This run uses the ASAP7 PDK with modified .lib files. The gates' delay, capacitance and power values were changed, so the results differ from those of the original ASAP7. The other PDK files (.lef, .gds, wire RC) are unchanged.

===== src/rtl/frost_share_arbiter.sv =====
// frost_share_arbiter
// Shares one scalar bus among four FROST nodes during DKG share
// distribution. Sources are granted round-robin, each granted share is held
// on the bus until its destination accepts it, and every delivered
// (src,dst) pair is recorded in a 16-bit matrix. The block reports DONE once
// all sixteen pairs are delivered, or ERR when no share completes within
// TIMEOUT cycles.
module frost_share_arbiter #(
  parameter int NUM_NODES   = 4,     // only 4 supported (2-bit node index)
  parameter int SCALAR_BITS = 252,
  parameter int TIMEOUT     = 1024   // must be < 2^16
) (
  input  logic                             clk,
  input  logic                             rst_n,
  input  logic                             start,
  input  logic [NUM_NODES-1:0]             req,
  input  logic [2*NUM_NODES-1:0]           req_dst,
  input  logic [NUM_NODES*SCALAR_BITS-1:0] req_data,
  input  logic [NUM_NODES-1:0]             rx_ready,
  output logic [NUM_NODES-1:0]             grant,
  output logic                             bus_valid,
  output logic [1:0]                       bus_src,
  output logic [1:0]                       bus_dst,
  output logic [SCALAR_BITS-1:0]           bus_data,
  output logic [NUM_NODES*NUM_NODES-1:0]   delivered_mask,
  output logic                             all_delivered,
  output logic                             timeout_err,
  output logic                             busy
);

  localparam int          MASK_W     = NUM_NODES * NUM_NODES;
  localparam logic [15:0] TIMER_LAST = 16'(TIMEOUT - 1);

  typedef enum logic [2:0] {
    ST_IDLE,
    ST_ARB,
    ST_XFER,
    ST_DONE,
    ST_ERR
  } state_t;

  // Registered state and outputs
  state_t                   r_state;
  logic [1:0]               r_rr_ptr;
  logic [15:0]              r_timer;
  logic [NUM_NODES-1:0]     r_grant;
  logic                     r_bus_valid;
  logic [1:0]               r_bus_src;
  logic [1:0]               r_bus_dst;
  logic [SCALAR_BITS-1:0]   r_bus_data;
  logic [MASK_W-1:0]        r_mask;
  logic                     r_all_delivered;
  logic                     r_timeout_err;
  logic                     r_busy;

  // Next-state values
  state_t                   w_state_nxt;
  logic [1:0]               w_rr_nxt;
  logic [15:0]              w_timer_nxt;
  logic [NUM_NODES-1:0]     w_grant_nxt;
  logic                     w_valid_nxt;
  logic [1:0]               w_src_nxt;
  logic [1:0]               w_dst_nxt;
  logic [SCALAR_BITS-1:0]   w_data_nxt;
  logic [MASK_W-1:0]        w_mask_nxt;

  // Arbitration helpers
  logic [NUM_NODES-1:0]     w_elig;
  logic                     w_pick_found;
  logic [1:0]               w_pick_idx;
  logic [1:0]               w_pick_dst;
  logic [SCALAR_BITS-1:0]   w_pick_data;
  logic                     w_timeout;
  logic                     w_xfer_done;

  // First eligible source scanning ptr, ptr+1, ... (mod 4). Returns
  // {found, index}; scanning from the far end lets the nearest hit win.
  function automatic logic [2:0] f_rr_pick(input logic [3:0] elig,
                                           input logic [1:0] ptr);
    logic [1:0] idx;
    f_rr_pick = 3'b000;
    for (int i = 3; i >= 0; i--) begin
      idx = ptr + 2'(i);
      if (elig[idx]) f_rr_pick = {1'b1, idx};
    end
  endfunction

  // A source is eligible only if its requested pair is not yet delivered
  always_comb begin
    // NOTE: every variable written here gets a default first, so no path
    // leaves it unassigned and no latch is inferred.
    w_elig = '0;
    for (int s = 0; s < NUM_NODES; s++) begin
      w_elig[s] = req[s] && !r_mask[{req_dst[2*s +: 2], 2'(s)}];
    end
  end

  // Round-robin pick plus mux of the picked source's destination and share
  always_comb begin
    {w_pick_found, w_pick_idx} = f_rr_pick(w_elig, r_rr_ptr);
    w_pick_dst  = '0;
    w_pick_data = '0;
    for (int s = 0; s < NUM_NODES; s++) begin
      if (w_pick_idx == 2'(s)) begin
        w_pick_dst  = req_dst[2*s +: 2];
        w_pick_data = req_data[s*SCALAR_BITS +: SCALAR_BITS];
      end
    end
  end

  assign w_timeout   = (r_timer == TIMER_LAST);
  assign w_xfer_done = rx_ready[r_bus_dst];

  // Next-state and next-output decode
  always_comb begin
    w_state_nxt = r_state;
    w_rr_nxt    = r_rr_ptr;
    w_timer_nxt = r_timer;
    w_grant_nxt = '0;            // grant is a single-cycle pulse
    w_valid_nxt = r_bus_valid;
    w_src_nxt   = r_bus_src;
    w_dst_nxt   = r_bus_dst;
    w_data_nxt  = r_bus_data;    // bus_data keeps its last value when idle
    w_mask_nxt  = r_mask;

    unique case (r_state)
      ST_IDLE, ST_DONE, ST_ERR: begin
        if (start) begin
          w_state_nxt = ST_ARB;
          w_mask_nxt  = '0;
          w_timer_nxt = '0;
          w_rr_nxt    = '0;
          w_valid_nxt = 1'b0;
        end
      end

      ST_ARB: begin
        w_timer_nxt = r_timer + 16'd1;
        if (w_timeout) begin
          // A pick on the timeout cycle is dropped; ERR wins in ARB.
          w_state_nxt = ST_ERR;
          w_valid_nxt = 1'b0;
        end else if (w_pick_found) begin
          w_state_nxt             = ST_XFER;
          w_grant_nxt[w_pick_idx] = 1'b1;
          w_valid_nxt             = 1'b1;
          w_src_nxt               = w_pick_idx;
          w_dst_nxt               = w_pick_dst;
          w_data_nxt              = w_pick_data;
        end
      end

      ST_XFER: begin
        if (w_xfer_done) begin
          // Completion takes priority over a coincident timeout.
          w_mask_nxt  = r_mask | (MASK_W'(1) << {r_bus_dst, r_bus_src});
          w_valid_nxt = 1'b0;
          w_rr_nxt    = r_bus_src + 2'd1;
          w_timer_nxt = '0;
          w_state_nxt = (w_mask_nxt == '1) ? ST_DONE : ST_ARB;
        end else if (w_timeout) begin
          w_state_nxt = ST_ERR;
          w_valid_nxt = 1'b0;
        end else begin
          w_timer_nxt = r_timer + 16'd1;
        end
      end

      default: w_state_nxt = ST_IDLE;
    endcase
  end

  // State register: all FSM state and every output is registered here
  always_ff @(posedge clk or negedge rst_n) begin
    if (!rst_n) begin
      r_state         <= ST_IDLE;
      r_rr_ptr        <= '0;
      r_timer         <= '0;
      r_grant         <= '0;
      r_bus_valid     <= 1'b0;
      r_bus_src       <= '0;
      r_bus_dst       <= '0;
      // NOTE: the wide share register is reset too, because bus_data must
      // read zero out of reset and no stale share may survive an abort.
      r_bus_data      <= '0;
      r_mask          <= '0;
      r_all_delivered <= 1'b0;
      r_timeout_err   <= 1'b0;
      r_busy          <= 1'b0;
    end else begin
      // NOTE: non-blocking assignments so every register samples the
      // pre-edge values regardless of statement order.
      r_state         <= w_state_nxt;
      r_rr_ptr        <= w_rr_nxt;
      r_timer         <= w_timer_nxt;
      r_grant         <= w_grant_nxt;
      r_bus_valid     <= w_valid_nxt;
      r_bus_src       <= w_src_nxt;
      r_bus_dst       <= w_dst_nxt;
      r_bus_data      <= w_data_nxt;
      r_mask          <= w_mask_nxt;
      r_all_delivered <= (w_state_nxt == ST_DONE);
      r_timeout_err   <= (w_state_nxt == ST_ERR);
      r_busy          <= (w_state_nxt == ST_ARB) || (w_state_nxt == ST_XFER);
    end
  end

  assign grant          = r_grant;
  assign bus_valid      = r_bus_valid;
  assign bus_src        = r_bus_src;
  assign bus_dst        = r_bus_dst;
  assign bus_data       = r_bus_data;
  assign delivered_mask = r_mask;
  assign all_delivered  = r_all_delivered;
  assign timeout_err    = r_timeout_err;
  assign busy           = r_busy;

endmodule


===== config.mk =====
export PLATFORM = asap7
export DESIGN_NAME = frost_share_arbiter
export DESIGN_NICKNAME = d
export VERILOG_FILES = /design/src/rtl/frost_share_arbiter.sv
export SDC_FILE = /design/constraint.sdc
export NUM_CORES = 1
export LEC_CHECK = 0
export BC_NLDM_LIB_FILES = /design/modified/asap7sc7p5t_AO_RVT_FF_nldm_211120.lib /design/modified/asap7sc7p5t_INVBUF_RVT_FF_nldm_220122.lib /design/modified/asap7sc7p5t_OA_RVT_FF_nldm_211120.lib /design/modified/asap7sc7p5t_SIMPLE_RVT_FF_nldm_211120.lib /design/modified/asap7sc7p5t_SEQ_RVT_FF_nldm_220123.lib
export BUFFER_PORTS_ARGS = -buffer_cell BUFx2_ASAP7_75t_R
export CORE_AREA = 1 1 43.5 43.7
export CORNER = BC
export DETAILED_ROUTE_END_ITERATION = 10
export DIE_AREA = 0 0 44.5 44.7
export GPL_TIMING_DRIVEN = 0
export SLEW_MARGIN = 20
export SYNTH_ARGS = -nofsm -noshare
export SYNTH_HDL_FRONTEND = slang
export SYNTH_SLANG_ARGS = --single-unit

===== constraint.sdc =====
# times in ps, capacitances in fF
create_clock -name clk -period 210 [get_ports clk]
set_input_delay 10.5 -clock clk [delete_from_list [all_inputs] [get_ports clk]]
set_output_delay 10.5 -clock clk [all_outputs]
set_load 2 [all_outputs]

===== asap7_excerpts/config.mk =====
# From asap7/config.mk (excerpt)
# A value set with ?= is a default, which the design's own settings replace.
export DONT_USE_CELLS          = *x1p*_ASAP7* *xp*_ASAP7*
export DONT_USE_CELLS          += SDF* ICG*
export MIN_ROUTING_LAYER       ?= M2
export MIN_CLK_ROUTING_LAYER   ?= M4
export MAX_ROUTING_LAYER       ?= M7

===== asap7_excerpts/tech.lef =====
# From asap7/lef/asap7_tech_1x_201209.lef (excerpt)
LAYER M1
  TYPE ROUTING ;
  DIRECTION VERTICAL ;
  PITCH 0.036 ;
  WIDTH 0.018 ;
END M1
LAYER M2
  TYPE ROUTING ;
  DIRECTION HORIZONTAL ;
  WIDTH 0.018 ;
  PITCH 0.045 0.036 ;
END M2
LAYER M3
  TYPE ROUTING ;
  DIRECTION VERTICAL ;
  PITCH 0.036 ;
  WIDTH 0.018 ;
END M3
LAYER M4
  TYPE ROUTING ;
  DIRECTION HORIZONTAL ;
  PITCH 0.048 ;
  WIDTH 0.024 ;
END M4
LAYER M5
  TYPE ROUTING ;
  DIRECTION VERTICAL ;
  PITCH 0.048 ;
  WIDTH 0.024 ;
END M5
LAYER M6
  TYPE ROUTING ;
  DIRECTION HORIZONTAL ;
  PITCH 0.064 ;
  WIDTH 0.032 ;
END M6
LAYER M7
  TYPE ROUTING ;
  DIRECTION VERTICAL ;
  PITCH 0.064 ;
  WIDTH 0.032 ;
  TYPE ROUTING ;
  DIRECTION VERTICAL ;
END M7
# From asap7/lef/asap7sc7p5t_28_R_1x_220121a.lef (excerpt)
SITE asap7sc7p5t
  CLASS CORE ;
  SIZE 0.054 BY 0.270 ;
END asap7sc7p5t

===== asap7_excerpts/setRC.tcl =====
# From asap7/setRC.tcl (excerpt)
# Resistance in kohm and capacitance in fF, per um of wire. Final timing uses extracted values instead.
set_layer_rc -layer M2 -resistance 4.62311E-02 -capacitance 1.84542E-01
set_layer_rc -layer M3 -resistance 3.63251E-02 -capacitance 1.53955E-01
set_layer_rc -layer M4 -resistance 2.03083E-02 -capacitance 1.89434E-01
set_layer_rc -layer M5 -resistance 1.93005E-02 -capacitance 1.71593E-01
set_layer_rc -layer M6 -resistance 1.18619E-02 -capacitance 1.76146E-01
set_layer_rc -layer M7 -resistance 1.25311E-02 -capacitance 1.47030E-01
set_wire_rc -signal -resistance 3.23151E-02 -capacitance 1.73323E-01
set_wire_rc -clock -resistance 5.13971E-02 -capacitance 1.44549E-01

===== asap7_excerpts/modified/cells.lib =====
/* modified .lib: these are not the original PDK's values */
/* An excerpt, not the whole library; the values are the modified ones that the flow read. It holds,
   for a selection of cell families, the type with the most total area after synthesis of the first
   run. It also covers part of the worst setup path after synthesis of the first run. Delay tables
   are given for some arcs of that path, cut to the rows and columns near its slews and loads. Where
   several tables fit an arc's edges, the slowest sets its delay; tables that set no delay on this
   path are left out. The other tables are samples, cut to their first index points. All files have
   the units and conditions of the first. Other cells, attributes and tables are omitted. */
/* /design/modified/asap7sc7p5t_AO_RVT_FF_nldm_211120.lib (modified) */
library (asap7sc7p5t_AO_RVT_FF_nldm_211120) {
  delay_model : table_lookup;
  capacitive_load_unit (1,ff);
  leakage_power_unit : "1pW";
  time_unit : "1ps";
  voltage_unit : "1V";
  nom_voltage : 0.77;
  lu_table_template (delay_template_7x7_x1) {
    variable_1 : input_net_transition;
    variable_2 : total_output_net_capacitance;
  }
  cell (AO21x1_ASAP7_75t_R) {
    area : 0.08748;
    leakage_power () {
      value : 101.699;
    }
    pin (Y) {
      direction : output;
      function : "(A1 * A2) + (B)";
      max_capacitance : 46.08;
    }
    pin (A1) {
      direction : input;
      capacitance : 0.632408;
      rise_capacitance : 0.632408;
      fall_capacitance : 0.623829;
    }
    pin (A2) {
      direction : input;
      capacitance : 0.646856;
      rise_capacitance : 0.646856;
      fall_capacitance : 0.646681;
    }
    pin (B) {
      direction : input;
      capacitance : 0.647152;
      rise_capacitance : 0.639354;
      fall_capacitance : 0.647152;
    }
  }
  cell (AO21x2_ASAP7_75t_R) {
    area : 0.10206;
    pin (Y) {
      direction : output;
      function : "(A1 * A2) + (B)";
      max_capacitance : 92.16;
      timing () {
        related_pin : "B";
        timing_sense : positive_unate;
        timing_type : combinational;
        when : "(!A1 * A2)";
        cell_fall (delay_template_7x7_x1) {
          index_1 ("5, 10");
          index_2 ("2.88, 5.76");
          values ( \
            "14.4634, 17.3538", \
            "15.2583, 18.1464" \
          );
        }
      }
    }
    pin (A1) {
      direction : input;
      capacitance : 0.632028;
      rise_capacitance : 0.632028;
      fall_capacitance : 0.625165;
    }
    pin (A2) {
      direction : input;
      capacitance : 0.648269;
      rise_capacitance : 0.648192;
      fall_capacitance : 0.648269;
    }
    pin (B) {
      direction : input;
      capacitance : 0.648527;
      rise_capacitance : 0.641188;
      fall_capacitance : 0.648527;
    }
  }
  cell (AO22x1_ASAP7_75t_R) {
    area : 0.13122;
    pin (Y) {
      direction : output;
      function : "(A1 * A2) + (B1 * B2)";
      max_capacitance : 46.08;
      timing () {
        related_pin : "A2";
        timing_sense : positive_unate;
        timing_type : combinational;
        when : "(A1 * !B1 * B2)";
        cell_fall (delay_template_7x7_x1) {
          index_1 ("5, 10, 20");
          index_2 ("0.72, 1.44, 2.88");
          values ( \
            "12.3558, 13.9985, 16.7879", \
            "13.1408, 14.7875, 17.5983", \
            "14.6894, 16.3323, 19.133" \
          );
        }
      }
    }
    pin (A1) {
      direction : input;
      capacitance : 0.423423;
      rise_capacitance : 0.423423;
      fall_capacitance : 0.423185;
    }
    pin (A2) {
      direction : input;
      capacitance : 0.460115;
      rise_capacitance : 0.454466;
      fall_capacitance : 0.460115;
    }
    pin (B1) {
      direction : input;
      capacitance : 0.448276;
      rise_capacitance : 0.448276;
      fall_capacitance : 0.44298;
    }
    pin (B2) {
      direction : input;
      capacitance : 0.475452;
      rise_capacitance : 0.475452;
      fall_capacitance : 0.474863;
    }
  }
}
/* /design/modified/asap7sc7p5t_INVBUF_RVT_FF_nldm_220122.lib (modified) */
library (asap7sc7p5t_INVBUF_RVT_FF_nldm_211120) {
  lu_table_template (delay_template_7x7_x1) {
    variable_1 : input_net_transition;
    variable_2 : total_output_net_capacitance;
  }
  cell (BUFx2_ASAP7_75t_R) {
    area : 0.0729;
    leakage_power () {
      value : 99.1556;
    }
    pin (Y) {
      direction : output;
      function : "A";
      max_capacitance : 92.16;
    }
    pin (A) {
      direction : input;
      capacitance : 0.611665;
      rise_capacitance : 0.611665;
      fall_capacitance : 0.611308;
    }
  }
  cell (BUFx6f_ASAP7_75t_R) {
    area : 0.1458;
    pin (Y) {
      direction : output;
      function : "A";
      max_capacitance : 184.32;
      timing () {
        related_pin : "A";
        timing_sense : positive_unate;
        timing_type : combinational;
        cell_rise (delay_template_7x7_x1) {
          index_1 ("20, 40, 80");
          index_2 ("5.76, 11.52, 23.04, 46.08");
          values ( \
            "15.3001, 17.9322, 22.8154, 32.2171", \
            "18.4691, 21.1672, 26.0486, 35.4955", \
            "22.6168, 25.405, 30.2941, 39.627" \
          );
        }
      }
    }
    pin (A) {
      direction : input;
      capacitance : 1.41315;
      rise_capacitance : 1.41315;
      fall_capacitance : 1.4094;
    }
  }
  cell (INVx1_ASAP7_75t_R) {
    area : 0.04374;
    leakage_power () {
      value : 32.6162;
    }
    pin (Y) {
      direction : output;
      function : "!A";
      max_capacitance : 46.08;
      timing () {
        related_pin : "A";
        timing_sense : negative_unate;
        timing_type : combinational;
        cell_rise (delay_template_7x7_x1) {
          index_1 ("5, 10, 20");
          index_2 ("0.72, 1.44, 2.88");
          values ( \
            "4.7877, 6.60815, 10.1729", \
            "6.15016, 8.15834, 11.707", \
            "8.0783, 10.7458, 14.9491" \
          );
        }
      }
    }
    pin (A) {
      direction : input;
      capacitance : 0.704227;
      rise_capacitance : 0.704188;
      fall_capacitance : 0.704227;
    }
  }
}
/* /design/modified/asap7sc7p5t_OA_RVT_FF_nldm_211120.lib (modified) */
library (asap7sc7p5t_OA_RVT_FF_nldm_211120) {
  lu_table_template (delay_template_7x7_x1) {
    variable_1 : input_net_transition;
    variable_2 : total_output_net_capacitance;
  }
  power_lut_template (power_template_7x7_x1) {
    variable_1 : input_transition_time;
    variable_2 : total_output_net_capacitance;
  }
  cell (OA21x2_ASAP7_75t_R) {
    area : 0.10206;
    leakage_power () {
      value : 147.991;
    }
    pin (Y) {
      direction : output;
      function : "(A1 * B) + (A2 * B)";
      max_capacitance : 92.16;
      internal_power () {
        related_pin : "B";
        when : "(!A1 * A2)";
        rise_power (power_template_7x7_x1) {
          index_1 ("5, 10, 20");
          index_2 ("1.44, 2.88");
          values ( \
            "0.26532, 0.277598", \
            "0.25811, 0.269574", \
            "0.252299, 0.260502" \
          );
        }
      }
    }
    pin (A1) {
      direction : input;
      capacitance : 0.488502;
      rise_capacitance : 0.481995;
      fall_capacitance : 0.488502;
    }
    pin (A2) {
      direction : input;
      capacitance : 0.512307;
      rise_capacitance : 0.512307;
      fall_capacitance : 0.512253;
    }
    pin (B) {
      direction : input;
      capacitance : 0.502694;
      rise_capacitance : 0.502694;
      fall_capacitance : 0.497109;
    }
  }
  cell (OA31x2_ASAP7_75t_R) {
    area : 0.2187;
    pin (Y) {
      direction : output;
      function : "(A1 * B1) + (A2 * B1) + (A3 * B1)";
      max_capacitance : 92.16;
      timing () {
        related_pin : "A2";
        timing_sense : positive_unate;
        timing_type : combinational;
        cell_rise (delay_template_7x7_x1) {
          index_1 ("5, 10");
          index_2 ("1.44, 2.88");
          values ( \
            "16.1691, 18.4354", \
            "17.2285, 19.5051" \
          );
        }
      }
    }
    pin (A1) {
      direction : input;
      capacitance : 0.771719;
      rise_capacitance : 0.757397;
      fall_capacitance : 0.771719;
    }
    pin (A2) {
      direction : input;
      capacitance : 0.775121;
      rise_capacitance : 0.762551;
      fall_capacitance : 0.775121;
    }
    pin (A3) {
      direction : input;
      capacitance : 0.915365;
      rise_capacitance : 0.915365;
      fall_capacitance : 0.914109;
    }
    pin (B1) {
      direction : input;
      capacitance : 0.43937;
      rise_capacitance : 0.43937;
      fall_capacitance : 0.433426;
    }
  }
}
/* /design/modified/asap7sc7p5t_SIMPLE_RVT_FF_nldm_211120.lib (modified) */
library (asap7sc7p5t_SIMPLE_RVT_FF_nldm_250407) {
  lu_table_template (delay_template_7x7) {
    variable_1 : input_net_transition;
    variable_2 : total_output_net_capacitance;
  }
  power_lut_template (power_template_7x7) {
    variable_1 : input_transition_time;
    variable_2 : total_output_net_capacitance;
  }
  cell (AND2x2_ASAP7_75t_R) {
    area : 0.08748;
    pin (Y) {
      direction : output;
      function : "(A * B)";
      max_capacitance : 92.16;
      timing () {
        related_pin : "A";
        timing_sense : positive_unate;
        timing_type : combinational;
        cell_fall (delay_template_7x7) {
          index_1 ("10, 20, 40");
          index_2 ("1.44, 2.88, 5.76");
          values ( \
            "11.0482, 12.5599, 15.1326", \
            "13.2765, 14.789, 17.3644", \
            "16.8047, 18.3839, 21.0154" \
          );
        }
      }
    }
    pin (A) {
      direction : input;
      capacitance : 0.497664;
      rise_capacitance : 0.497664;
      fall_capacitance : 0.487728;
    }
    pin (B) {
      direction : input;
      capacitance : 0.50777;
      rise_capacitance : 0.507002;
      fall_capacitance : 0.50777;
    }
  }
  cell (AND3x1_ASAP7_75t_R) {
    area : 0.08748;
    cell_leakage_power : 64.4823;
    leakage_power () {
      value : 64.4823;
    }
    pin (Y) {
      direction : output;
      function : "(A * B * C)";
      max_capacitance : 46.08;
      internal_power () {
        related_pin : "C";
        rise_power (power_template_7x7) {
          index_1 ("5, 10");
          index_2 ("0.72, 1.44");
          values ( \
            "0.325912, 0.334763", \
            "0.316302, 0.325058" \
          );
        }
      }
    }
    pin (A) {
      direction : input;
      capacitance : 0.574923;
      rise_capacitance : 0.574131;
      fall_capacitance : 0.574923;
    }
    pin (B) {
      direction : input;
      capacitance : 0.538953;
      rise_capacitance : 0.538953;
      fall_capacitance : 0.529123;
    }
    pin (C) {
      direction : input;
      capacitance : 0.567967;
      rise_capacitance : 0.567967;
      fall_capacitance : 0.557461;
    }
  }
  cell (NAND2x1_ASAP7_75t_R) {
    area : 0.08748;
    cell_leakage_power : 84.7064;
    leakage_power () {
      value : 84.7064;
    }
    pin (Y) {
      direction : output;
      function : "(!A) + (!B)";
      max_capacitance : 46.08;
      timing () {
        related_pin : "A";
        timing_sense : negative_unate;
        timing_type : combinational;
        cell_rise (delay_template_7x7) {
          index_1 ("5, 10, 20");
          index_2 ("0.72, 1.44");
          values ( \
            "7.98759, 10.0499", \
            "9.6758, 11.7504", \
            "12.6631, 15.1316" \
          );
        }
      }
    }
    pin (A) {
      direction : input;
      capacitance : 1.0574;
      rise_capacitance : 1.0574;
      fall_capacitance : 1.0244;
    }
    pin (B) {
      direction : input;
      capacitance : 1.05894;
      rise_capacitance : 1.05736;
      fall_capacitance : 1.05894;
    }
  }
  cell (NOR2x1_ASAP7_75t_R) {
    area : 0.08748;
    cell_leakage_power : 42.6618;
    leakage_power () {
      value : 42.6618;
    }
    pin (Y) {
      direction : output;
      function : "(!A * !B)";
      max_capacitance : 46.08;
    }
    pin (A) {
      direction : input;
      capacitance : 0.926024;
      rise_capacitance : 0.894838;
      fall_capacitance : 0.926024;
    }
    pin (B) {
      direction : input;
      capacitance : 0.938561;
      rise_capacitance : 0.938561;
      fall_capacitance : 0.936895;
    }
  }
  cell (NOR3x2_ASAP7_75t_R) {
    area : 0.2916;
    pin (Y) {
      direction : output;
      function : "(!A * !B * !C)";
      max_capacitance : 92.16;
      timing () {
        related_pin : "B";
        timing_sense : negative_unate;
        timing_type : combinational;
        cell_rise (delay_template_7x7) {
          index_1 ("10, 20");
          index_2 ("2.88, 5.76, 11.52");
          values ( \
            "11.555, 15.3811, 22.8997", \
            "13.505, 17.7105, 25.2827" \
          );
        }
      }
    }
    pin (A) {
      direction : input;
      capacitance : 2.4654;
      rise_capacitance : 2.4654;
      fall_capacitance : 2.45646;
    }
    pin (B) {
      direction : input;
      capacitance : 2.41012;
      rise_capacitance : 2.32585;
      fall_capacitance : 2.41012;
    }
    pin (C) {
      direction : input;
      capacitance : 2.2371;
      rise_capacitance : 2.14618;
      fall_capacitance : 2.2371;
    }
  }
  cell (OR3x1_ASAP7_75t_R) {
    area : 0.08748;
    cell_leakage_power : 77.9032;
    leakage_power () {
      value : 77.9032;
    }
    pin (Y) {
      direction : output;
      function : "(A) + (B) + (C)";
      max_capacitance : 46.08;
      timing () {
        related_pin : "A";
        timing_sense : positive_unate;
        timing_type : combinational;
        cell_rise (delay_template_7x7) {
          index_1 ("5, 10");
          index_2 ("0.72, 1.44, 2.88");
          values ( \
            "5.89146, 7.119, 9.41982", \
            "6.7214, 7.95049, 10.2557" \
          );
        }
      }
    }
    pin (A) {
      direction : input;
      capacitance : 0.692917;
      rise_capacitance : 0.692917;
      fall_capacitance : 0.691615;
    }
    pin (B) {
      direction : input;
      capacitance : 0.649978;
      rise_capacitance : 0.637548;
      fall_capacitance : 0.649978;
    }
    pin (C) {
      direction : input;
      capacitance : 0.685044;
      rise_capacitance : 0.671153;
      fall_capacitance : 0.685044;
    }
  }
  cell (TIEHIx1_ASAP7_75t_R) {
    area : 0.04374;
    cell_leakage_power : 0.761064;
    leakage_power () {
      value : 0.761064;
    }
    pin (H) {
      direction : output;
      function : "1";
    }
  }
  cell (XOR2x2_ASAP7_75t_R) {
    area : 0.16038;
    cell_leakage_power : 170.338;
    leakage_power () {
      value : 170.338;
    }
    pin (Y) {
      direction : output;
      function : "(A * !B) + (!A * B)";
      max_capacitance : 92.16;
      timing () {
        related_pin : "A";
        timing_sense : non_unate;
        timing_type : combinational;
        cell_rise (delay_template_7x7) {
          index_1 ("5, 10, 20");
          index_2 ("1.44, 2.88, 5.76");
          values ( \
            "18.542, 20.6172, 24.1497", \
            "19.7198, 21.7983, 25.3302", \
            "21.7682, 23.8484, 27.3825" \
          );
        }
      }
    }
    pin (A) {
      direction : input;
      capacitance : 0.766786;
      rise_capacitance : 0.707414;
      fall_capacitance : 0.766786;
    }
    pin (B) {
      direction : input;
      capacitance : 0.83294;
      rise_capacitance : 0.83294;
      fall_capacitance : 0.827904;
    }
  }
}
/* /design/modified/asap7sc7p5t_SEQ_RVT_FF_nldm_220123.lib (modified) */
library (asap7sc7p5t_SEQ_RVT_FF_nldm_220123) {
  lu_table_template (delay_template_7x7) {
    variable_1 : input_net_transition;
    variable_2 : total_output_net_capacitance;
  }
  power_lut_template (passive_power_template_7x1) {
    variable_1 : input_transition_time;
  }
  cell (DFFASRHQNx1_ASAP7_75t_R) {
    area : 0.37908;
    leakage_power () {
      value : 175.417;
    }
    pin (QN) {
      direction : output;
      function : "IQN";
      max_capacitance : 46.08;
      timing () {
        related_pin : "CLK";
        timing_sense : non_unate;
        timing_type : rising_edge;
        cell_fall (delay_template_7x7) {
          index_1 ("5, 10, 20");
          index_2 ("2.88, 5.76, 11.52");
          values ( \
            "44.8863, 54.1343, 69.0487", \
            "46.3627, 55.6079, 70.5217", \
            "49.0551, 58.3008, 73.212" \
          );
        }
      }
    }
    pin (CLK) {
      direction : input;
      capacitance : 0.437742;
      rise_capacitance : 0.437742;
      fall_capacitance : 0.437573;
      internal_power () {
        when : "(!D * !RESETN * !SETN * !QN)";
        rise_power (passive_power_template_7x1) {
          index_1 ("5, 10");
          values ( \
            "0.311085, 0.306584" \
          );
        }
      }
    }
    pin (D) {
      direction : input;
      capacitance : 0.542383;
      rise_capacitance : 0.542383;
      fall_capacitance : 0.539845;
    }
    pin (RESETN) {
      direction : input;
      capacitance : 0.698531;
      rise_capacitance : 0.698531;
      fall_capacitance : 0.696264;
    }
    pin (SETN) {
      direction : input;
      capacitance : 1.01308;
      rise_capacitance : 1.01104;
      fall_capacitance : 1.01308;
    }
    ff (IQN,IQNN) {
      clear : "!SETN";
      clocked_on : "CLK";
      next_state : "!D";
      preset : "!RESETN";
    }
  }
}

The following results are with the modified .lib, not the original.
---- Word-level counts from Yosys, hierarchy flattened ----
Cells that the tools add are included.
word-level totals
  bits in registers ....................... 301
  output and inout port bits .............. 280
cells by class
  $add $sub $neg .......................... 5
  $lt $le $gt $ge ......................... 11
  equal/unequal tests ..................... 18
  shifts and indexed selects .............. 1
  multiplexer cells ....................... 57
  bitwise logic cells ..................... 2
  reduce and logical (&&, ||, !) cells .... 19
operator list
  cell                     count
  $mux W252                4
  $mux W16                 4
  $pmux W16 S3             1
  $pmux W16 S2             1
  $mux W3                  9
  $lt A4 B5 Y1 const B     4
  $bmux W1 S2              9
  $lt A2 B3 Y1 const B     6
  $add A16 B1 Y16 const B  1
  $eq A16 B10 Y1 const B   1
  $eq A16 B16 Y1 const B   1
  $or A16 B16 Y16          1
  $shl A1 B4 Y16 const A   1
  $mux W1                  15
  $mux W2                  7
  $eq A3 B2 Y1 const B     4
  $mux W4                  3
  $ne A3 B3 Y1 const B     3
  $pmux W3 S3              1
  $reduce_and A3 Y1        3
  $eq A3 B1 Y1 const B     2
  $eq A3 B3 Y1 const B     2
  $logic_and A1 B1 Y1      5
  $add A2 B1 Y2 const B    2
  other kinds (17)         23

---- Depth between registers and ports, before layout ----
Gate-level depths: netlist of the first run.
  depth in word-level cells ............... 17
  mapped depth ............................ 10
  mapped depth without buffers ............ 8

---- Worst setup path before layout of the first run ----
No wires, ideal clock.
  path kind ............................... register to register
  start ................................... register r_mask[13] (netlist: delivered_mask[13])
  end ..................................... register r_bus_data[100] (netlist: bus_data[100])
  arrival ................................. 191.8 ps
  data required time ...................... 196.0 ps
  setup slack ............................. 4.2 ps
  cell stages (with the launch flop) ...... 10
  buffers on the path ..................... 2
  period minus slack after synthesis ...... 205.8 ps
  path through ............................ DFFASRHQNx1 > AND2x2 > AO21x2 > AO22x1 > OA211x2 > NOR3x2 > BUFx6f > BUFx4f > OA21x2 > OA31x2
on the way
  longest elaborated chain between the ends .. 15
RTL lines
  what                               line  RTL
  from (decl)                        51    logic [MASK_W-1:0] r_mask;
  from (signal assigned)             201   r_mask <= w_mask_nxt;
  $bmux W1 S2 (*)                    94    w_elig[s] = req[s] && !r_mask[{req_dst[2*s +: 2], 2'(s)}];
  $mux W1 (not written as such) (*)  94
  $logic_not A1 Y1 (*)               94
  $logic_and A1 B1 Y1 (*)            94
  $bmux W1 S2                        84    if (elig[idx]) f_rr_pick = {1'b1, idx};
  $mux W1 (not written as such)      84
  $mux W3 (3 in a row)               84
  $mux W3 (*)                        84
  $logic_not A2 Y1                   104   if (w_pick_idx == 2'(s)) begin
  $mux W252 (4 in a row)             104
  to (signal assigned)               200   r_bus_data <= w_data_nxt;
  to (decl)                          50    logic [SCALAR_BITS-1:0] r_bus_data;
Mark *: on every way between the ends. The rest lies on a longest branch, timed or not. The select of a mux whose other input is x is not followed.
A chain may end at the register's enable or synchronous reset.

---- Worst setup path in the final report of the first run ----
  start ................................... register r_timer[8]
  end ..................................... register r_bus_data[47] (netlist: bus_data[47])
on the way
  longest elaborated chain between the ends .. 3
RTL lines
  what                         line  RTL
  from (decl)                  45    logic [15:0] r_timer;
  from (signal assigned)       195   r_timer <= w_timer_nxt;
  $eq A16 B10 Y1               111   assign w_timeout = (r_timer == TIMER_LAST);
  $not A1 Y1 (no line)         -
  $reduce_and A3 Y1 (no line)  -
Every way passes these cells.

---- The excerpt's cells in the synthesized netlist of the first run ----
cells by type
  cell              count  total area (um2)
  DFFASRHQNx1       300    113.724
  OA21x2            1,026  104.714
  OA31x2            255    55.768
  AND3x1            524    45.840
  NAND2x1           268    23.445
  BUFx2             262    19.100
  INVx1             300    13.122
  BUFx6f            34     4.957
  AND2x2            34     2.974
  AO21x1            22     1.925
  OR3x1             21     1.837
  XOR2x2            7      1.123
  AO22x1            6      0.787
  NOR2x1            4      0.350
  NOR3x2            1      0.292
  AO21x2            2      0.204
  TIEHIx1           1      0.044
  other types (26)  138    15.499
  all cells         3,205  405.703

---- Slew, load and delay along the worst setup path after synthesis of the first run ----
No wires, ideal clock.
start of the path
  path kind ............................... register to register
  clock arrival at the launching flip-flop .. 0.0 ps
arcs
  cell         arc      edge in and out  input slew (ps)  fanout  load (fF)  cell delay (ps)
  DFFASRHQNx1  CLK->QN  rise->fall       0.0              5       3.48       45.3
  AND2x2       A->Y     fall->fall       28.5             1       0.65       13.9
  AO21x2       B->Y     fall->fall       4.0              4       3.54       15.0
  AO22x1       A2->Y    fall->fall       9.5              2       0.82       13.3
  OA211x2      C->Y     fall->fall       6.1              2       3.06       25.5
  NOR3x2       B->Y     fall->rise       12.7             6       5.82       16.1
  BUFx6f       A->Y     rise->rise       23.6             10      13.36      19.3
  BUFx4f       A->Y     rise->rise       15.4             10      5.03       15.3
  OA21x2       B->Y     rise->rise       9.8              1       0.76       13.2
  OA31x2       A2->Y    rise->rise       5.6              1       0.54       14.9
end of the path
  arrival ................................. 191.8 ps
  data required time ...................... 196.0 ps
  setup slack ............................. 4.2 ps

The following results are with the modified .lib, not the original.
==> results.yml, run 1 <==
outcome:
  outcome: "finished with violations"
  violations: "negative hold slack, negative setup slack"
detailed_routing:
  totalWireLength_mm: 26.0
  via_per_inst: 7.25
  vias: 55300
  ant_nets: 0
  drcViolationCount: 0
  drt-initial-drc-count: 829
  first_pass_iters: 4
  routedWlPerCell_um: 3.41
die:
  num_rows: 157
  num_io_pins: 1307
  die_area_sq_um: 1990
  die_x_um: 44.5
  coreArea_sq_um: 1800
  start_util_pct: 22.5
  fp.dieH_um: 44.7
sta:
  finalWorstSetupSlack_ps: -38.1
  setup_viol: 281
  hold_viol: 253
  grt_setup_unrepaired: "yes"
  finalClockSkew_ps: 7.49
  holdWs_ps: -11.7
  drv_slew: 0
  period_share_pct: 118
  clock.fmax_mhz: 4030
  max_slew_margin_pct: 18.4
  period_needed_ps: 248
  setup_tns_ps: -7407
  worst_slew_pin_slew_ps: 261
setup_path:
  arrival_ps: 301
  worstPathMaxFanout: 8
  critical_path.top_delay_family: "simple AND/OR/NAND/NOR gates"
  crit_top_cell: "BUFx12f"
  cp_num_buf_inv: 4
  crit_path_end_kind: "register"
  cp_cell_sequence: "OR4x1 > OR5x1 > OR2x2 > NAND2x2 > AO21x2 > BUFx12f > BUFx12f > BUFx12f > BUFx12f > OA31x2"
  path_class: "register to register"
  crit_slowest_cell: "DFFASRHQNx1"
  cp-start-kind: "register"
  slowest_delay_ps: 47
  required_ps: 263
clock_network:
  cts.sinks: 300
  htreeDepth: 1
  cts_root_buf: "BUFx8"
  worstSkewPairLatency_ps: 70
  cts_buffers: 19
  clkTransAtPathRegs_ps: 13
  clockBufferDepth: 3
  tritoncts: "done"
placed_design:
  dp_hpwl_mm: 20.0
  io_buffers: 1306
  pre_cts_ws_ps: -58.2
  gp_congestion: 0.663
job:
  drv_cap: 0
finish:
  area.growth.synth_to_final_pct: 77.1
  finalNetCount: 8248
  diodes: 0
  drive_gt1_share_pct: 75.3
power:
  ir_drop_uv: 10400
  p_int_w: 0.0137
  power_density_nw_per_um2: 32200
  p_leak_nw: 463
  pwr-share-seq_pct: 18.7
  pwr-share-comb_pct: 73.6
  p_sw_w: 0.00941
  p_sw_share_pct: 40.6
  p_clk_share_pct: 7.7
synthesis:
  synth_area_sq_um: 406
  synth_seq_cells: 300
  ys_async_sr_fraction_pct: 100
  synth_cell_types: 43
  seq_area_frac_synth_pct: 28.0
  synthFlopType: "DFFASRHQNx1"
  avgSynthCellArea_sq_um: 0.127
  postSynthCellCount: 3205
  yosysWarnings: 1
hold_path:
  hp-class: "input pin to register"
global_routing:
  grt_pass1_vias: 42100
  grt_pass1_wl_mm: 32.0
  grt_max_degree: 94
  grt_overflow: 0
  grt_usage_pct: 13.9
final timing paths:
| check | start | slack [ps] | to | cells past startpoint |
|---|---|---|---|---|
| max in group asynchronous | rst_n | 41 | bus_data[170] | 9 |
| worst min register to register | r_timer[3] | 42 | r_timer[3] | 2 |
| min in group asynchronous | rst_n | 6 | bus_data[70] | 7 |
| worst min-delay path | req_data[837] | -12 | bus_data[81] | 6 |
| worst max register to register | r_timer[8] | -38 | bus_data[47] | 10 |
| worst max-delay path | r_timer[8] | -38 | bus_data[47] | 10 |
final cells by class:
type,count,area (sq um)
plain buffers,346,34.8
clock buffers,26,6.58
clock inverters,8,0.919
fillers,8122,1080
inverters,302,13.3
multi-input cells,2254,250
flip-flops and latches,300,114
well taps,393,11.5
tie cells,300,13.1
repair buffers,3698,274
repair_timing:
action                                  CTS  global route
setup buffers                            21            25
pin swaps                                 5            28
setup endpoints to repair               277           378
endpoints found under the hold margin   473           307
resized for setup                       191            90
gates cloned                              8             8
hold buffers                           1054          1272
registers in the layout, indices dropped and copies added (netlist names):
| register | cells |
|---|---|
| r_rr_ptr | 2 |
| r_state | 3 |
| delivered_mask | 16 |
| bus_dst | 2 |
| busy | 1 |
| r_timer | 16 |
| all_delivered | 1 |
| bus_valid | 1 |
| bus_src | 2 |
| grant | 4 |
| bus_data | 252 |
cells by family after synthesis:
| group | share of synthesized area, % |
|---|---|
| xor gates and xnor gates | 0.316 |
| buffers and inverters | 10.4 |
| DFF | 28.0 |
| other | 0.0108 |
| AOI/OAI and AO/OA | 42.1 |
| and+or+nand+nor | 19.2 |
per-layer routing:
metal  track usage (%)  part of all wire [%]  wire length, um  vias to the layer above
M7                   0                     0                0                        -
M6              0.0612                 0.058               15                        0
M5                6.07                   6.4             1680                       28
M4                8.25                    16             4280                     1163
M3                25.6                    45            11700                     6192
M2                29.1                    32             8380                    29000
M1                   -                     -                -                    19000
cell usage in the layout, fill, tap and decap left out, types with 5 or more instances in the layout:
cell type / Yosys / final
AND2x2: 34 / 34
AND3x1: 524 / 524
AO21x1: 22 / 20
AO22x1: 6 / 6
AO32x1: 5 / 5
AOI21x1: 9 / 9
AOI22x1: 5 / 5
BUFx12f: 0 / 23
BUFx16f: 0 / 21
BUFx2: 262 / 3780
BUFx3: 45 / 133
BUFx4f: 7 / 40
BUFx6f: 34 / 61
BUFx8: 0 / 9
DFFASRHQNx1: 300 / 300
INVx1: 300 / 299
NAND2x1: 268 / 260
NAND2x2: 1 / 9
OA211x2: 7 / 7
OA21x2: 1026 / 1026
OA31x2: 255 / 255
OAI21x1: 7 / 7
OAI22x1: 7 / 7
OR2x2: 8 / 8
OR3x1: 21 / 21
OR4x1: 9 / 9
TIEHIx1: 1 / 300
XOR2x2: 7 / 7
synthesized netlist by cell type, types with 2 or more instances:
cell	number	area (sq um)
OA21x2	1026	105
AND3x1	524	45.8
DFFASRHQNx1	300	114
INVx1	300	13.1
NAND2x1	268	23.4
BUFx2	262	19.1
OA31x2	255	55.8
BUFx3	45	3.94
AND2x2	34	2.97
BUFx6f	34	4.96
AO21x1	22	1.92
OR3x1	21	1.84
AOI21x1	9	1.05
OR4x1	9	0.919
OR2x2	8	0.700
BUFx4f	7	0.816
OA211x2	7	0.816
OAI21x1	7	0.816
OAI22x1	7	1.02
XOR2x2	7	1.12
AO22x1	6	0.787
AO32x1	5	0.583
AOI22x1	5	0.729
NOR2x1	4	0.350
OR5x1	4	0.467
AND4x1	3	0.306
AO211x2	3	0.700
AO221x1	3	0.437
AO21x2	2	0.204
AOI211x1	2	0.350
OA22x2	2	0.292
OR3x2	2	0.204
OR4x2	2	0.233
metrics by stage:
stage	total power, W	instance area [sq um]	std cells	hold slack [ps]	util (%)
after floorplan	0.0153	419	3504	-5.73	-
after global placement	0.0191	525	5203	31.6	29.2
after detailed placement	0.0192	527	5206	15.1	29.3
after CTS	0.0219	618	6322	-49.5	34.4
after global routing	0.0237	718	7627	-16.7	39.9
final	0.0232	718	7627	-11.7	39.9
power groups by stage:
stage                     combinational (W)  clock [W]  sequential (W)
after global routing                 0.0175    0.00184         0.00437
final                                0.0171    0.00177         0.00433
after CTS                            0.0158    0.00178         0.00430
after detailed placement             0.0148          0         0.00435
after global placement               0.0147          0         0.00439
after floorplan                      0.0111          0         0.00421
worst register-to-register path: stages, from the launching register on:
cell	delay, ps
DFFASRHQNx1	47
OR4x1	20
OR5x1	21
OR2x2	13
NAND2x2	11
AO21x2	14
BUFx12f	17
BUFx12f	11
BUFx12f	37
BUFx12f	25
OA31x2	16
(Power assumes the default switching activity.)
==> run 2: changes to the inputs <==
--- a/config.mk
+++ b/config.mk
@@ -7,11 +7,11 @@
 export LEC_CHECK = 0
 export BC_NLDM_LIB_FILES = /design/modified/asap7sc7p5t_AO_RVT_FF_nldm_211120.lib /design/modified/asap7sc7p5t_INVBUF_RVT_FF_nldm_220122.lib /design/modified/asap7sc7p5t_OA_RVT_FF_nldm_211120.lib /design/modified/asap7sc7p5t_SIMPLE_RVT_FF_nldm_211120.lib /design/modified/asap7sc7p5t_SEQ_RVT_FF_nldm_220123.lib
 export BUFFER_PORTS_ARGS = -buffer_cell BUFx2_ASAP7_75t_R
-export CORE_AREA = 1 1 43.5 43.7
+export CORE_AREA = 1 1 43.8 44
 export CORNER = BC
 export DETAILED_ROUTE_END_ITERATION = 10
-export DIE_AREA = 0 0 44.5 44.7
-export GPL_TIMING_DRIVEN = 0
+export DIE_AREA = 0 0 44.8 45
+export GPL_TIMING_DRIVEN = 1
 export SLEW_MARGIN = 20
 export SYNTH_ARGS = -nofsm -noshare
 export SYNTH_HDL_FRONTEND = slang
==> constraint.sdc (replaced) <==
# times in ps, capacitances in fF
create_clock -name clk -period 240 [get_ports clk]
set_input_delay 12 -clock clk [delete_from_list [all_inputs] [get_ports clk]]
set_output_delay 12 -clock clk [all_outputs]
set_load 2 [all_outputs]
The following results are with the modified .lib, not the original.
==> run 2 against run 1 <==
Net effect:
- hold slack improved by 3.5 ps
- wire length decreased by 7.1%
- the flow still finishes with violations (negative hold slack, negative setup slack)
- sequential cell count unchanged
- clock-buffer cell count decreased by 3
- power decreased by 8.3%
- combinational power decreased by 9%
- highest routed layer is now M7
- first-iteration DRC count increased by 17%
- register-to-register slack improved by 21 ps
==> results.yml, run 2 (synthesized netlist as in run 1, its figures left out) <==
sta:
  drv_slew: 0
  worst_slew_pin_slew_ps: 162
  period_needed_ps: 257
  hold_viol: 41
  finalWorstSetupSlack_ps: -17.3
  grt_setup_unrepaired: "yes"
  finalClockSkew_ps: 11.9
  setup_viol: 168
  max_slew_margin_pct: 49.3
  period_share_pct: 107
  holdWs_ps: -8.15
  clock.fmax_mhz: 3890
die:
  num_io_pins: 1307
  coreArea_sq_um: 1820
  num_rows: 158
  start_util_pct: 22.2
  die_x_um: 44.8
  die_area_sq_um: 2020
  fp.dieH_um: 45
placed_design:
  gp_congestion: 0.620
  io_buffers: 1306
  dp_hpwl_mm: 17.0
  dp.cells: 5058
setup_path:
  cp_num_buf_inv: 3
  crit_slowest_cell: "DFFASRHQNx1"
  r2r_end: "bus_data[30]"
  startpoint: "delivered_mask[12]"
  crit_top_cell: "OA21x2"
  timing.reg2reg.setup_slack_ps: -17
  slowest_delay_ps: 40
  cp-start-kind: "register"
  path_depth: 10
  r2r-start: "delivered_mask[12]"
  cp_cell_sequence: "AND2x2 > AOI211x1 > OR4x2 > BUFx3 > AOI21x1 > BUFx6f > BUFx12f > OA21x2 > OA21x2 > OA31x2"
  critical_path.top_delay_family: "compound AO/OA/AOI/OAI gates"
  required_ps: 288
  crit_path_end_kind: "register"
  crit_end: "bus_data[30]"
  rr_worst_depth: 10
  arrival_ps: 305
  path_class: "register to register"
  worstPathMaxFanout: 52
finish:
  finalNetCount: 8174
  largest_reg_flops: 252
  drive_gt1_share_pct: 75.0
  final_core_util_pct: 40.4
  area.growth.synth_to_final_pct: 81.5
  diodes: 0
  final_cell_mix: "3582 x BUFx2, 1026 x OA21x2, 522 x AND3x1, 300 x DFFASRHQNx1, 300 x TIEHIx1"
  layoutNonFillerInstCount: 7555
  final_common_cell: "BUFx2"
global_routing:
  grt_overflow: 0
  grt_pass1_vias: 41400
  grt_usage_pct: 12.1
  grt_max_degree: 63
  grt_pass1_wl_mm: 28.8
clock_network:
  worstSkewPairLatency_ps: 67
  clkTransAtPathRegs_ps: 18
  htreeDepth: 1
  clockBufferDepth: 3
  cts_root_buf: "BUFx16f"
  cts.sinks: 300
  tritoncts: "done"
  cts_buffers: 19
detailed_routing:
  first_pass_iters: 4
  drcViolationCount: 0
  via_per_inst: 7.23
  vias: 54600
  wirelength_m2_mm: 7.61
  drt-initial-drc-count: 971
  routedWlPerCell_um: 3.20
  totalWireLength_mm: 24.2
  dr_wl_m4_mm: 4.07
  ant_nets: 0
  route.m3.wl_mm: 10.9
outcome:
  violations: "negative hold slack, negative setup slack"
  outcome: "finished with violations"
power:
  p_leak_nw: 490
  power_density_nw_per_um2: 28800
  ir_drop_uv: 12600
hold_path:
  hold_depth: 4
  hp-class: "input pin to register"
job:
  drv_cap: 0
-- run 2: cell count changes in the layout (fill, tap and decap cells not counted), sizes merged --
cell     before   now
BUF        4070  3991
CKINVDC       1     3
OR3          23    25
-- run 2: through the flow --
| stage | hold WS, ps | worst slack, ps | power (W) | setup TNS, ps | area [sq um] |
|---|---|---|---|---|---|
| final | -8.15 | -17.3 | 0.0212 | -835 | 736 |
| after global routing | -7.80 | -17.4 | 0.0217 | -2088 | 736 |
| after CTS | -47.9 | -12.6 | 0.0192 | -1124 | 615 |
| after detailed placement | 24.0 | -10.6 | 0.0163 | -297 | 521 |
| after global placement | 24.2 | 5.58 | 0.0162 | 0 | 521 |
| after floorplan | -4.23 | 34.2 | 0.0134 | 0 | 419 |
-- run 2: worst min path at each step --
| stage | startpoint | to | slack [ps] |
|---|---|---|---|
| 3_3_place_gp | rst_n | bus_data[211] | 24 |
| 3_5_place_dp | rst_n | bus_data[211] | 24 |
| 4_1_cts | req_data[183] | bus_data[183] | -48 |
| 6_report | req_data[429] | bus_data[177] | -8 |
| 2_1_floorplan | rst_n | all_delivered | -4 |
| 5_1_grt | req_data[227] | bus_data[227] | -8 |
-- run 2: final cells by class --
class	count	area (sq um)
flip-flops and latches	300	114
fillers	7831	1090
well taps	396	11.5
clock buffers	23	8.46
inverters	302	13.3
clock inverters	10	1.55
tie cells	300	13.1
multi-input cells	2256	250
repair buffers	3968	324
-- run 2: repair_timing --
| item | 4_1_cts | 5_1_grt |
|---|---|---|
| resized for setup | 71 | 302 |
| pin swaps | 27 | 90 |
| setup buffers | 26 | 77 |
| hold endpoints to repair | 508 | 254 |
| hold buffers | 1028 | 1260 |
| setup endpoints to repair | 170 | 228 |
| gates cloned | 15 | 77 |
-- run 2: tightest hold or removal path, stage by stage --
cell and delay, ps:
BUFx2 9, OA21x2 9, OA21x2 18, OA31x2 15
-- run 2: layer usage --
metal  vias to the layer above  track usage (%)  part of all wire (%)
M1                       18800                -                     -
M2                       28400             25.9                    31
M6                           2            0.185                  0.22
M5                          32             4.41                   6.4
M4                        1150             6.78                    17
M3                        6155             22.6                    45
M7                           -                0                0.0041
-- run 2: where the power goes --
part	total, W	switching, W	internal (W)
clock	0.00189	0.000792	0.00110
combinational	0.0156	0.00662	0.00893
sequential	0.00379	0.000753	0.00304
